--- src/rtl/uart_rx.sv ---
// UART receiver: 2-flop synchroniser, start-bit validation, mid-bit sampling, optional even parity.
// Define UART_RX_MAJORITY_VOTE_EN to decide each bit by a 2-of-3 vote around the sample point.
module uart_rx #(
   parameter int PAYLOAD_BITS = 8,
   parameter int STOP_BITS    = 1,
   parameter int PARITY_EN    = 1,
   parameter int BAUD_RATE    = 115_200,
   parameter int CLK_FREQ     = 8_000_000
) (
   input  logic                    clk,
   input  logic                    rx_reset_n,
   input  logic                    rx_serial,
   output logic [PAYLOAD_BITS-1:0] rx_data,
   output logic                    rx_valid,
   output logic                    rx_parity_err,
   output logic                    rx_frame_err,
   output logic                    rx_busy
);

   localparam int CLKS_PER_BIT = CLK_FREQ / BAUD_RATE;
   localparam int MID          = (CLKS_PER_BIT - 1) / 2;
   localparam int IDX_W        = (PAYLOAD_BITS > 1) ? $clog2(PAYLOAD_BITS) : 1;
   localparam int STOP_W       = (STOP_BITS > 1) ? $clog2(STOP_BITS) : 1;

`ifdef UART_RX_MAJORITY_VOTE_EN
   // Decision lands one count after the centre sample, so the counter needs one extra value.
   localparam int CNT_W   = $clog2(CLKS_PER_BIT + 1);
   localparam int N_START = MID + 1;
   localparam int N_BIT   = CLKS_PER_BIT;
   localparam int RELOAD  = 1;
`else
   localparam int CNT_W   = $clog2(CLKS_PER_BIT);
   localparam int N_START = MID;
   localparam int N_BIT   = CLKS_PER_BIT - 1;
   localparam int RELOAD  = 0;
`endif

   typedef enum logic [2:0] {
      S_IDLE   = 3'd0,
      S_START  = 3'd1,
      S_DATA   = 3'd2,
      S_PARITY = 3'd3,
      S_STOP   = 3'd4
   } state_t;

   state_t                  state_q;
   logic                    sync1_q, rxs_q, prev_q;
   logic [CNT_W-1:0]        cnt_q;
   logic [IDX_W-1:0]        idx_q;
   logic [STOP_W-1:0]       stop_q;
   logic [PAYLOAD_BITS-1:0] shift_q;
   logic                    perr_q, ferr_q;
   logic [PAYLOAD_BITS-1:0] data_q;
   logic                    valid_q, perr_out_q, ferr_out_q, busy_q;
   logic                    fall;
   logic                    sample_bit;

   always_ff @(posedge clk or negedge rx_reset_n) begin
      if (!rx_reset_n) begin
         sync1_q <= 1'b1;
         rxs_q   <= 1'b1;
         prev_q  <= 1'b1;
      end else begin
         sync1_q <= rx_serial;
         rxs_q   <= sync1_q;
         prev_q  <= rxs_q;
      end
   end

   assign fall = prev_q & ~rxs_q;

`ifdef UART_RX_MAJORITY_VOTE_EN
   logic [1:0] vote_q;

   always_ff @(posedge clk or negedge rx_reset_n) begin
      if (!rx_reset_n) begin
         vote_q <= 2'b11;
      end else begin
         vote_q <= {vote_q[0], rxs_q};
      end
   end

   assign sample_bit = (vote_q[1] & vote_q[0]) | (vote_q[1] & rxs_q) | (vote_q[0] & rxs_q);
`else
   assign sample_bit = rxs_q;
`endif

   always_ff @(posedge clk or negedge rx_reset_n) begin
      if (!rx_reset_n) begin
         state_q    <= S_IDLE;
         cnt_q      <= '0;
         idx_q      <= '0;
         stop_q     <= '0;
         shift_q    <= '0;
         perr_q     <= 1'b0;
         ferr_q     <= 1'b0;
         data_q     <= '0;
         valid_q    <= 1'b0;
         perr_out_q <= 1'b0;
         ferr_out_q <= 1'b0;
         busy_q     <= 1'b0;
      end else begin
         valid_q <= 1'b0;
         case (state_q)
            S_IDLE: begin
               if (fall) begin
                  state_q <= S_START;
                  busy_q  <= 1'b1;
                  cnt_q   <= '0;
               end
            end
            S_START: begin
               if (cnt_q == CNT_W'(N_START)) begin
                  if (!sample_bit) begin
                     state_q <= S_DATA;
                     cnt_q   <= CNT_W'(RELOAD);
                     idx_q   <= '0;
                     perr_q  <= 1'b0;
                     ferr_q  <= 1'b0;
                  end else begin
                     state_q <= S_IDLE;
                     busy_q  <= 1'b0;
                  end
               end else begin
                  cnt_q <= cnt_q + 1'b1;
               end
            end
            S_DATA: begin
               if (cnt_q == CNT_W'(N_BIT)) begin
                  shift_q[idx_q] <= sample_bit;
                  cnt_q          <= CNT_W'(RELOAD);
                  if (idx_q == IDX_W'(PAYLOAD_BITS - 1)) begin
                     stop_q  <= '0;
                     state_q <= (PARITY_EN != 0) ? S_PARITY : S_STOP;
                  end else begin
                     idx_q <= idx_q + 1'b1;
                  end
               end else begin
                  cnt_q <= cnt_q + 1'b1;
               end
            end
            S_PARITY: begin
               if (cnt_q == CNT_W'(N_BIT)) begin
                  perr_q  <= sample_bit ^ (^shift_q);
                  cnt_q   <= CNT_W'(RELOAD);
                  state_q <= S_STOP;
               end else begin
                  cnt_q <= cnt_q + 1'b1;
               end
            end
            S_STOP: begin
               if (cnt_q == CNT_W'(N_BIT)) begin
                  cnt_q <= CNT_W'(RELOAD);
                  if (!sample_bit) begin
                     ferr_q <= 1'b1;
                  end
                  // Leave at mid-stop so an immediately following start edge is caught.
                  if (stop_q == STOP_W'(STOP_BITS - 1)) begin
                     state_q    <= S_IDLE;
                     busy_q     <= 1'b0;
                     valid_q    <= 1'b1;
                     data_q     <= shift_q;
                     perr_out_q <= (PARITY_EN != 0) ? perr_q : 1'b0;
                     ferr_out_q <= ferr_q | ~sample_bit;
                     stop_q     <= '0;
                  end else begin
                     stop_q <= stop_q + 1'b1;
                  end
               end else begin
                  cnt_q <= cnt_q + 1'b1;
               end
            end
            default: begin
               state_q <= S_IDLE;
               busy_q  <= 1'b0;
            end
         endcase
      end
   end

   assign rx_data       = data_q;
   assign rx_valid      = valid_q;
   assign rx_parity_err = perr_out_q;
   assign rx_frame_err  = ferr_out_q;
   assign rx_busy       = busy_q;

endmodule

--- config.mk ---
export PLATFORM = asap7
export DESIGN_NAME = uart_rx
export DESIGN_NICKNAME = d
export VERILOG_FILES = /design/src/rtl/uart_rx.sv
export SDC_FILE = /design/constraint.sdc
export NUM_CORES = 1
export LEC_CHECK = 0
export BUFFER_PORTS_ARGS = -buffer_cell BUFx4_ASAP7_75t_R
export CORE_MARGIN = 1
export CORE_UTILIZATION = 45
export CORNER = TC
export CTS_CLUSTER_DIAMETER = 40
export CTS_CLUSTER_SIZE = 8
export DETAILED_ROUTE_END_ITERATION = 12
export PLACE_DENSITY = 0.67
export SYNTH_ARGS = -nofsm -noshare
export SYNTH_HDL_FRONTEND = slang
export SYNTH_SLANG_ARGS = --single-unit
export TNS_END_PERCENT = 1
--- constraint.sdc ---
# times in ps, capacitances in fF
create_clock -name clk -period 280 [get_ports clk]
set_clock_uncertainty 15 [all_clocks]
set_input_delay 28 -clock clk [delete_from_list [all_inputs] [get_ports clk]]
set_output_delay 28 -clock clk [all_outputs]
set_load 2 [all_outputs]
# After elaboration in Yosys (flattened, before gate mapping)
# Cells that the tools add are included.
# word_totals
register_bits,39
inputBits,3
# classes
addsub,3
order_cmp,2
n_eq_ne,19
n_mux,43
bitwise,6
reduce_logical,19
# op_table
cell,count
$mux W3,11
$mux W7,4
$ne A2 B2 Y1 const B,11
$pmux W7 S3,1
$mux W1,18
$pmux W3 S5,1
$reduce_and A5 Y1,2
$bwmux W8,1
$reduce_and A4 Y1,2
$reduce_bool A2 Y1,4
$reduce_xor A8 Y1,1
$add A7 B1 Y7 const B,1
$eq A7 B6 Y1 const B,1
$eq A7 B7 Y1 const B,1
$reduce_and A7 Y1,1
$eq A3 B2 Y1 const B,2
$eq A3 B3 Y1 const B,2
$pmux W1 S2,3
$pmux W3 S2,1
$reduce_and A3 Y1,2
$reduce_and A6 Y1,1
$lt A3 B4 Y1 const B,1
$pmux W1 S4,1
$add A3 B1 Y3 const B,1
other kinds (16),18

# Longest topological paths before layout
# Gate-level depths: netlist of the first run.
# depth
depth_word,5
mapped_depth,8
depth_no_buf,6

# Worst setup path after synthesis of the first run
# Ideal clock, no wire load.
# synth_path
kind,register to register
startpoint,register state_q[0]
endpoint,register cnt_q[6]
setup_time_ps,19.8
arrival_ps,260.4
path_slack_ps,-15.2
path_stages_with_launch,8
period_less_slack_ps,295.2
path_cell_list,DFFASRHQNx1 -> BUFx12f -> AND2x4 -> OA211x2 -> BUFx6f -> OR4x1 -> OAI21x1 -> AND3x2
# synth_between
elab_chain_cells,4
# synth_lines
item,line_no,rtl
"start, declared",46,state_t state_q;
"start signal, assigned",134,state_q <= (PARITY_EN != 0) ? S_PARITY : S_STOP;
$eq A3 B3 Y1 / $eq A3 B2 Y1 (equally long branches),104,case (state_q)
$reduce_or A3 Y1 (no line),-,
$reduce_bool A3 Y1 (no line),-,
$reduce_and A3 Y1 (no line),-,
"end signal, assigned",116,cnt_q <= CNT_W'(RELOAD);
"end signal, assigned",125,cnt_q <= cnt_q + 1'b1;
"end signal, assigned",131,cnt_q <= CNT_W'(RELOAD);
"end, declared",48,logic [CNT_W-1:0] cnt_q;
# Parallel ways exist; a longest one is shown, timed or not.
# A chain may end at the register's enable or synchronous reset.

# Worst setup path after layout of the first run
# layout_path
startpoint,register state_q[1]
endpoint,register cnt_q[6]
# Same word-level chain as after synthesis.

==> results.json, run 1 <==
{
  "outcome": "finished, violations left",
  "violations": "setup timing",
  "cts_buffers": 5,
  "die_y_um": 10.39,
  "cap_violations": 0,
  "drive_above_1_share_pct": 37.30,
  "slew_viol_final": 0,
  "fin_crit_ps": 285.5,
  "relSlewSlack_pct": 47.45,
  "n_antenna_cell": 0,
  "drt-m2-wl_um": 222,
  "path_max_fanout": 8,
  "syn_to_final_growth_pct": 28.46,
  "drtIter0Drc": 28,
  "grt_pass1_wl_um": 941,
  "grt_overflow": 0,
  "clkPwrFrac_pct": 15.8,
  "ys_types": 38,
  "insertion_delay_ps": 53,
  "r2r_end": "cnt_q[6]",
  "crit_buf_inv": 1,
  "drc_errors": 0,
  "critPathCaptureType": "flip-flop",
  "peakVddDrop_v": 0.004410,
  "arrival_ps": 307,
  "synthTopCellsByArea": "DFFASRHQNx1 (45%), AOI21x1 (5.1%), NAND2x1 (4.7%), XNOR2x2 (4.0%), AND3x1 (3.9%)",
  "cts.sinks": 38,
  "dr.pass1.iters": 2,
  "power.switching_w": 0.0002532,
  "synth_flop_cell": "DFFASRHQNx1",
  "syn_area_per_cell_um2": 0.1489,
  "rows": 30,
  "setup_violations": 5,
  "internal_power_w": 0.0003758,
  "ff2ff_setup_slack_ps": -5,
  "switching_share_pct": 40.25,
  "root_buffer": "BUFx2",
  "vias_per_cell": 6.097,
  "grt_max_degree": 37,
  "clk_pin_slew_ps": 35,
  "antenna_left": 0,
  "coreArea_um2": 67.36,
  "yosys.area.top_type_share_pct": 45.43,
  "startpoint_type": "flip-flop",
  "netlist_area_um2": 31.71,
  "cts_max_level": 2,
  "synth_area_leader_cell": "DFFASRHQNx1",
  "grt_pass1_vias": 2098,
  "yosysSeqAreaShare_pct": 45.43,
  "crit_start": "state_q[1]",
  "tightest_slew_ps": 168.2,
  "combPwrFrac_pct": 60.0,
  "wl_m4_um": 35,
  "io_pins": 15,
  "hold_end": "sync1_q",
  "grt_usage_pct": 6.646,
  "die_width_um": 10.39,
  "clock_path_buffers": 2,
  "design_area_um2": 40.74,
  "fin_util_pct": 60.48,
  "num_vias": 2262,
  "path_cells": "BUFx6f, AND2x4, OA211x2, OR4x1, OAI21x1, AND3x2",
  "place_congestion": 0.5042,
  "syn_inst": 213,
  "wl_um": 565,
  "critPathKind": "flip-flop to flip-flop",
  "port_buffers": 14,
  "async_flop_share_pct": 100.0,
  "setup_ws_ps": -5.453,
  "finalCritPeriodShare_pct": 101.9,
  "rsz0062_at_grt": "yes",
  "dpl_cell_area_um2": 38.36,
  "fin_hold_ws_ps": 14.03,
  "ys_ff_latch": 38,
  "rr_worst_depth": 6,
  "timing.final.hold_violations": 0,
  "fmax_mhz": 3503,
  "yosysWarnings": 1,
  "cts_tree": "done",
  "layout.nets": 314,
  "cp.required_ps": 301,
  "initial_core_util_pct": 47.08,
  "wl_per_cell_um": 1.523,
  "hold_path.class": "input port to flip-flop",
  "crit_path_top_delay_cell": "DFFASRHQNx1",
  "m3WireLength_um": 297,
  "power_density_mw_per_mm2": 15440,
  "whs_path_depth": 4,
  "path_delay_family": "simple AND/OR/NAND/NOR gates",
  "power_leakage_nw": 33.69,
  "timing.rr.start": "state_q[1]",
  "pwr-share-seq_pct": 24.2,
  "detailed_place_hpwl_um": 417.3,
  "min_from": "rx_serial",
  "crit_path_max_incr_delay_ps": 65,
  "dieArea_um2": 108.0
}
power groups by stage:
stage                     sequential, W  combinational [W]  clock (W)
after floorplan                0.000155           0.000272          0
after global placement         0.000155           0.000353          0
after detailed placement       0.000156           0.000355          0
after CTS                      0.000152           0.000375   0.000100
after global routing           0.000154           0.000393   0.000105
final                          0.000152           0.000377  0.0000992
cell families (layout without fill, tap and decap cells):
family	after synthesis	count (layout)	share of synthesized area (%)
simple gates	76	76	23.63
compound gates	48	48	17.10
buf+inv	39	100	8.092
flops	38	38	45.43
xor+xnor	11	11	5.609
other cells	1	38	0.1379
stage by stage:
step | power [W] | TNS, ps | std cells | worst slack, ps
global route | 0.0006512 | -86.26 | 371 | -10.14
finish | 0.0006290 | -16.62 | 371 | -5.453
global placement | 0.0005082 | -6.248 | 348 | -4.186
detailed placement | 0.0005105 | -25.48 | 348 | -6.892
CTS | 0.0006262 | -9.403 | 369 | -5.753
floorplan | 0.0004264 | -100.2 | 250 | -14.60
Yosys cell counts (2+ instances only):
library cell,instances
AND4x1,5
XOR2x2,2
OA211x2,3
AOI21x1,14
AND3x1,14
OA21x2,9
XNOR2x2,8
NAND3x1,3
INVx1,28
OR5x1,3
AO21x1,8
BUFx2,3
DFFASRHQNx1,38
AO32x1,5
AND2x2,9
OAI21x1,5
OR4x1,5
BUFx6f,3
NOR2x1,6
NAND2x1,17
OR3x1,8
state kept, by name, indices dropped and copies added (netlist names), 3 cells and up:
name / flops
rx_data: 8
state_q: 3
shift_q: 8
idx_q: 3
cnt_q: 7
repair_timing:
item                                    in CTS  in global routing
resized for setup                            3                  4
pin swaps                                    9                  6
endpoints found under the setup margin      22                 25
hold buffers                                 8                  0
endpoints found under the hold margin       39                  0
setup buffers                                6                  2
final cells by class:
type                       count  area, um2
fill                         363      26.62
multi-input combinational    135      14.92
sequential                    38      14.41
timing repair buffer          63      5.832
tap                           60      1.750
tie                           38      1.662
inverter                      30      1.400
clock buffer                   7     0.7727
cells in the final DEF (no fill, tap or decap), types with 2 or more instances in the layout:
master       instances
XNOR2x2              8
AND3x1              12
OA211x2              3
NOR2x1               6
AND3x2               3
DFFASRHQNx1         38
OR3x1                7
INVx1               26
AO21x1               8
BUFx3               37
BUFx10               2
INVx2                3
AOI21x1             14
AND2x2               9
BUFx4               14
NAND3x1              3
OAI21x1              5
TIEHIx1             38
BUFx6f               4
AND4x1               5
BUFx2               13
OA21x2               9
NAND2x1             17
OR4x1                5
OR5x1                3
AO32x1               5
XOR2x2               2
AND5x2               2
how the worst max path moves through the flow:
stage,endpoint,slack (ps),cells past startpoint
after global routing,cnt_q[6],-10,6
after global placement,idx_q[2],-4,5
after detailed placement,idx_q[2],-7,5
after CTS,cnt_q[6],-6,6
final,cnt_q[6],-5,6
after floorplan,cnt_q[6],-15,7
per-layer routing:
metal  vias to the layer above  GRT usage, %  part of all wire [%]
M6                           0             0                     0
M5                           0         1.499                   1.6
M4                          10         1.774                   6.2
M1                         882             -                     -
M2                        1296         14.67                    39
M3                          74         14.20                    53
M7                           -             0                     0
tightest hold or removal path: cells and delay by family:
kind	cells	cell delay, ps
buf+inv	4	75
No activity file was read; power rests on OpenSTA's default activity.
==> inputs of run 2 (changes only) <==
Settings changed: CORE_UTILIZATION 45 to 36, PLACE_DENSITY 0.67 to 0.57.
==> results.json, run 2 (synthesized netlist as in run 1, its figures left out) <==
{
  "outcome": "finished, violations left",
  "violations": "setup timing",
  "rr_worst_depth": 5,
  "cap_violations": 0,
  "coreArea_um2": 85.76,
  "wl_um": 559,
  "fmax_mhz": 3485,
  "fin_hold_ws_ps": 12.01,
  "io_pins": 15,
  "wl_per_cell_um": 1.460,
  "startpoint_type": "flip-flop",
  "clock_path_buffers": 2,
  "place_congestion": 0.5215,
  "ff2ff_setup_slack_ps": -7,
  "final_common_cell": "BUFx3",
  "cp.required_ps": 302,
  "rows": 34,
  "timing.rr.start": "state_q[1]",
  "hold_path.class": "input port to flip-flop",
  "die_width_um": 11.39,
  "switching_share_pct": 39.32,
  "setup_ws_ps": -6.932,
  "setup_violations": 8,
  "fin_crit_ps": 286.9,
  "hold_end": "sync1_q",
  "syn_to_final_growth_pct": 30.16,
  "timing.final.hold_violations": 0,
  "clk_pin_slew_ps": 37,
  "root_buffer": "BUFx2",
  "insertion_delay_ps": 53,
  "power_leakage_nw": 33.88,
  "place_ws_ps": -7.071,
  "tightest_slew_ps": 175.1,
  "drtIter0Drc": 62,
  "cts_buffers": 5,
  "clkPwrFrac_pct": 15.6,
  "relSlewSlack_pct": 45.28,
  "min_from": "rx_serial",
  "design_area_um2": 41.28,
  "power_density_mw_per_mm2": 15700,
  "arrival_ps": 308,
  "cts_tree": "done",
  "n_antenna_cell": 0,
  "antenna_left": 0,
  "combPwrFrac_pct": 60.8,
  "peakVddDrop_v": 0.005090,
  "final_cell_mix": "BUFx3 (39), DFFASRHQNx1 (38), TIEHIx1 (38)",
  "grt_pass1_vias": 2069,
  "pwr-share-seq_pct": 23.6,
  "port_buffers": 14,
  "path_max_fanout": 6,
  "internal_power_w": 0.0003933,
  "power.switching_w": 0.0002548,
  "dpl_cell_area_um2": 38.86,
  "dieArea_um2": 129.6,
  "dr.pass1.iters": 2,
  "drive_above_1_share_pct": 37.14,
  "rsz0062_at_grt": "yes",
  "vias_per_cell": 5.883,
  "critPathKind": "flip-flop to flip-flop",
  "cts_max_level": 2,
  "grt_pass1_wl_um": 921,
  "whs_path_depth": 4,
  "num_vias": 2253,
  "drc_errors": 0,
  "detailed_place_hpwl_um": 411.1,
  "grt_usage_pct": 5.688,
  "layout.nets": 317,
  "slew_viol_final": 0,
  "die_y_um": 11.39,
  "finalCritPeriodShare_pct": 102.5,
  "r2r_end": "idx_q[2]",
  "initial_core_util_pct": 36.98,
  "fillers": 470,
  "cts.sinks": 38,
  "grt_max_degree": 36,
  "grt_overflow": 0,
  "critPathCaptureType": "flip-flop"
}
[run 2: cell count changes in the layout (fill, tap and decap cells not counted)]
cell    previous run  this run
AND3x1            12        13
AND3x2             3         2
BUFx10             2         1
BUFx2             13        14
BUFx3             37        39
BUFx6f             4         5
BUFx8              0         1
INVx1             26        27
INVx2              3         2
INVx3              0         1
INVx4              1         0
OR3x1              7         8
OR3x2              1         0
[run 2: worst max path at each step]
stage,start,to,cells after the start,slack [ps]
global route,state_q[1],idx_q[2],5,-13
CTS,state_q[1],cnt_q[6],5,-8
detailed placement,state_q[1],cnt_q[6],5,-7
finish,state_q[1],idx_q[2],5,-7
floorplan,state_q[0],cnt_q[6],7,-15
global placement,cnt_q[3],idx_q[2],5,-6
[run 2: layout make-up]
type                       instances  area [um2]  share of cell area (%)
tap                               68       1.983                   4.804
tie                               38       1.662                   4.027
clock buffer                       8      0.8165                   1.978
sequential                        38       14.41                   34.90
timing repair buffer              66       6.153                   14.91
inverter                          30       1.371                   3.320
multi-input combinational        135       14.89                   36.07
[run 2: power by group through the flow]
| stage | Sequential, W | Clock, W | Combinational (W) |
|---|---|---|---|
| after floorplan | 0.000155 | 0 | 0.000272 |
| after global placement | 0.000159 | 0 | 0.000351 |
| after detailed placement | 0.000160 | 0 | 0.000352 |
| after CTS | 0.000153 | 0.000103 | 0.000381 |
| after global routing | 0.000154 | 0.000107 | 0.000411 |
| final | 0.000153 | 0.000101 | 0.000394 |
[run 2: timing repair]
| action | CTS | global route |
|---|---|---|
| setup endpoints to repair | 12 | 14 |
| setup buffers | 5 | 3 |
| endpoints found under the hold margin | 39 | 0 |
| gates cloned | 0 | 0 |
| hold buffers | 8 | 0 |
| resized for setup | 3 | 2 |
| pin swaps | 10 | 4 |
[run 2: critical path: stages, from the launching register on]
cell	delay, ps
DFFASRHQNx1	86
INVx1	34
AND4x1	41
OA222x2	44
AND4x1	32
AO21x2	17
[run 2: routing by layer]
metal | wire, um | GRT usage, % | vias up
M4 | 41 | 1.821 | 10
M1 | - | - | 888
M2 | 229 | 13.04 | 1275
M3 | 279 | 11.56 | 80
M5 | 9 | 1.291 | 0
M6 | 0 | 0 | 0
M7 | 0 | 0 | -
[run 2: stage by stage]
stage	utilization [%]	setup TNS [ps]	instances	power (W)
final	48.13	-24.80	383	0.0006481
after detailed placement	45.31	-27.85	359	0.0005127
after global placement	45.31	-13.87	359	0.0005105
after floorplan	-	-100.2	250	0.0004264
after CTS	47.76	-23.48	380	0.0006366
after global routing	48.13	-92.56	383	0.0006724
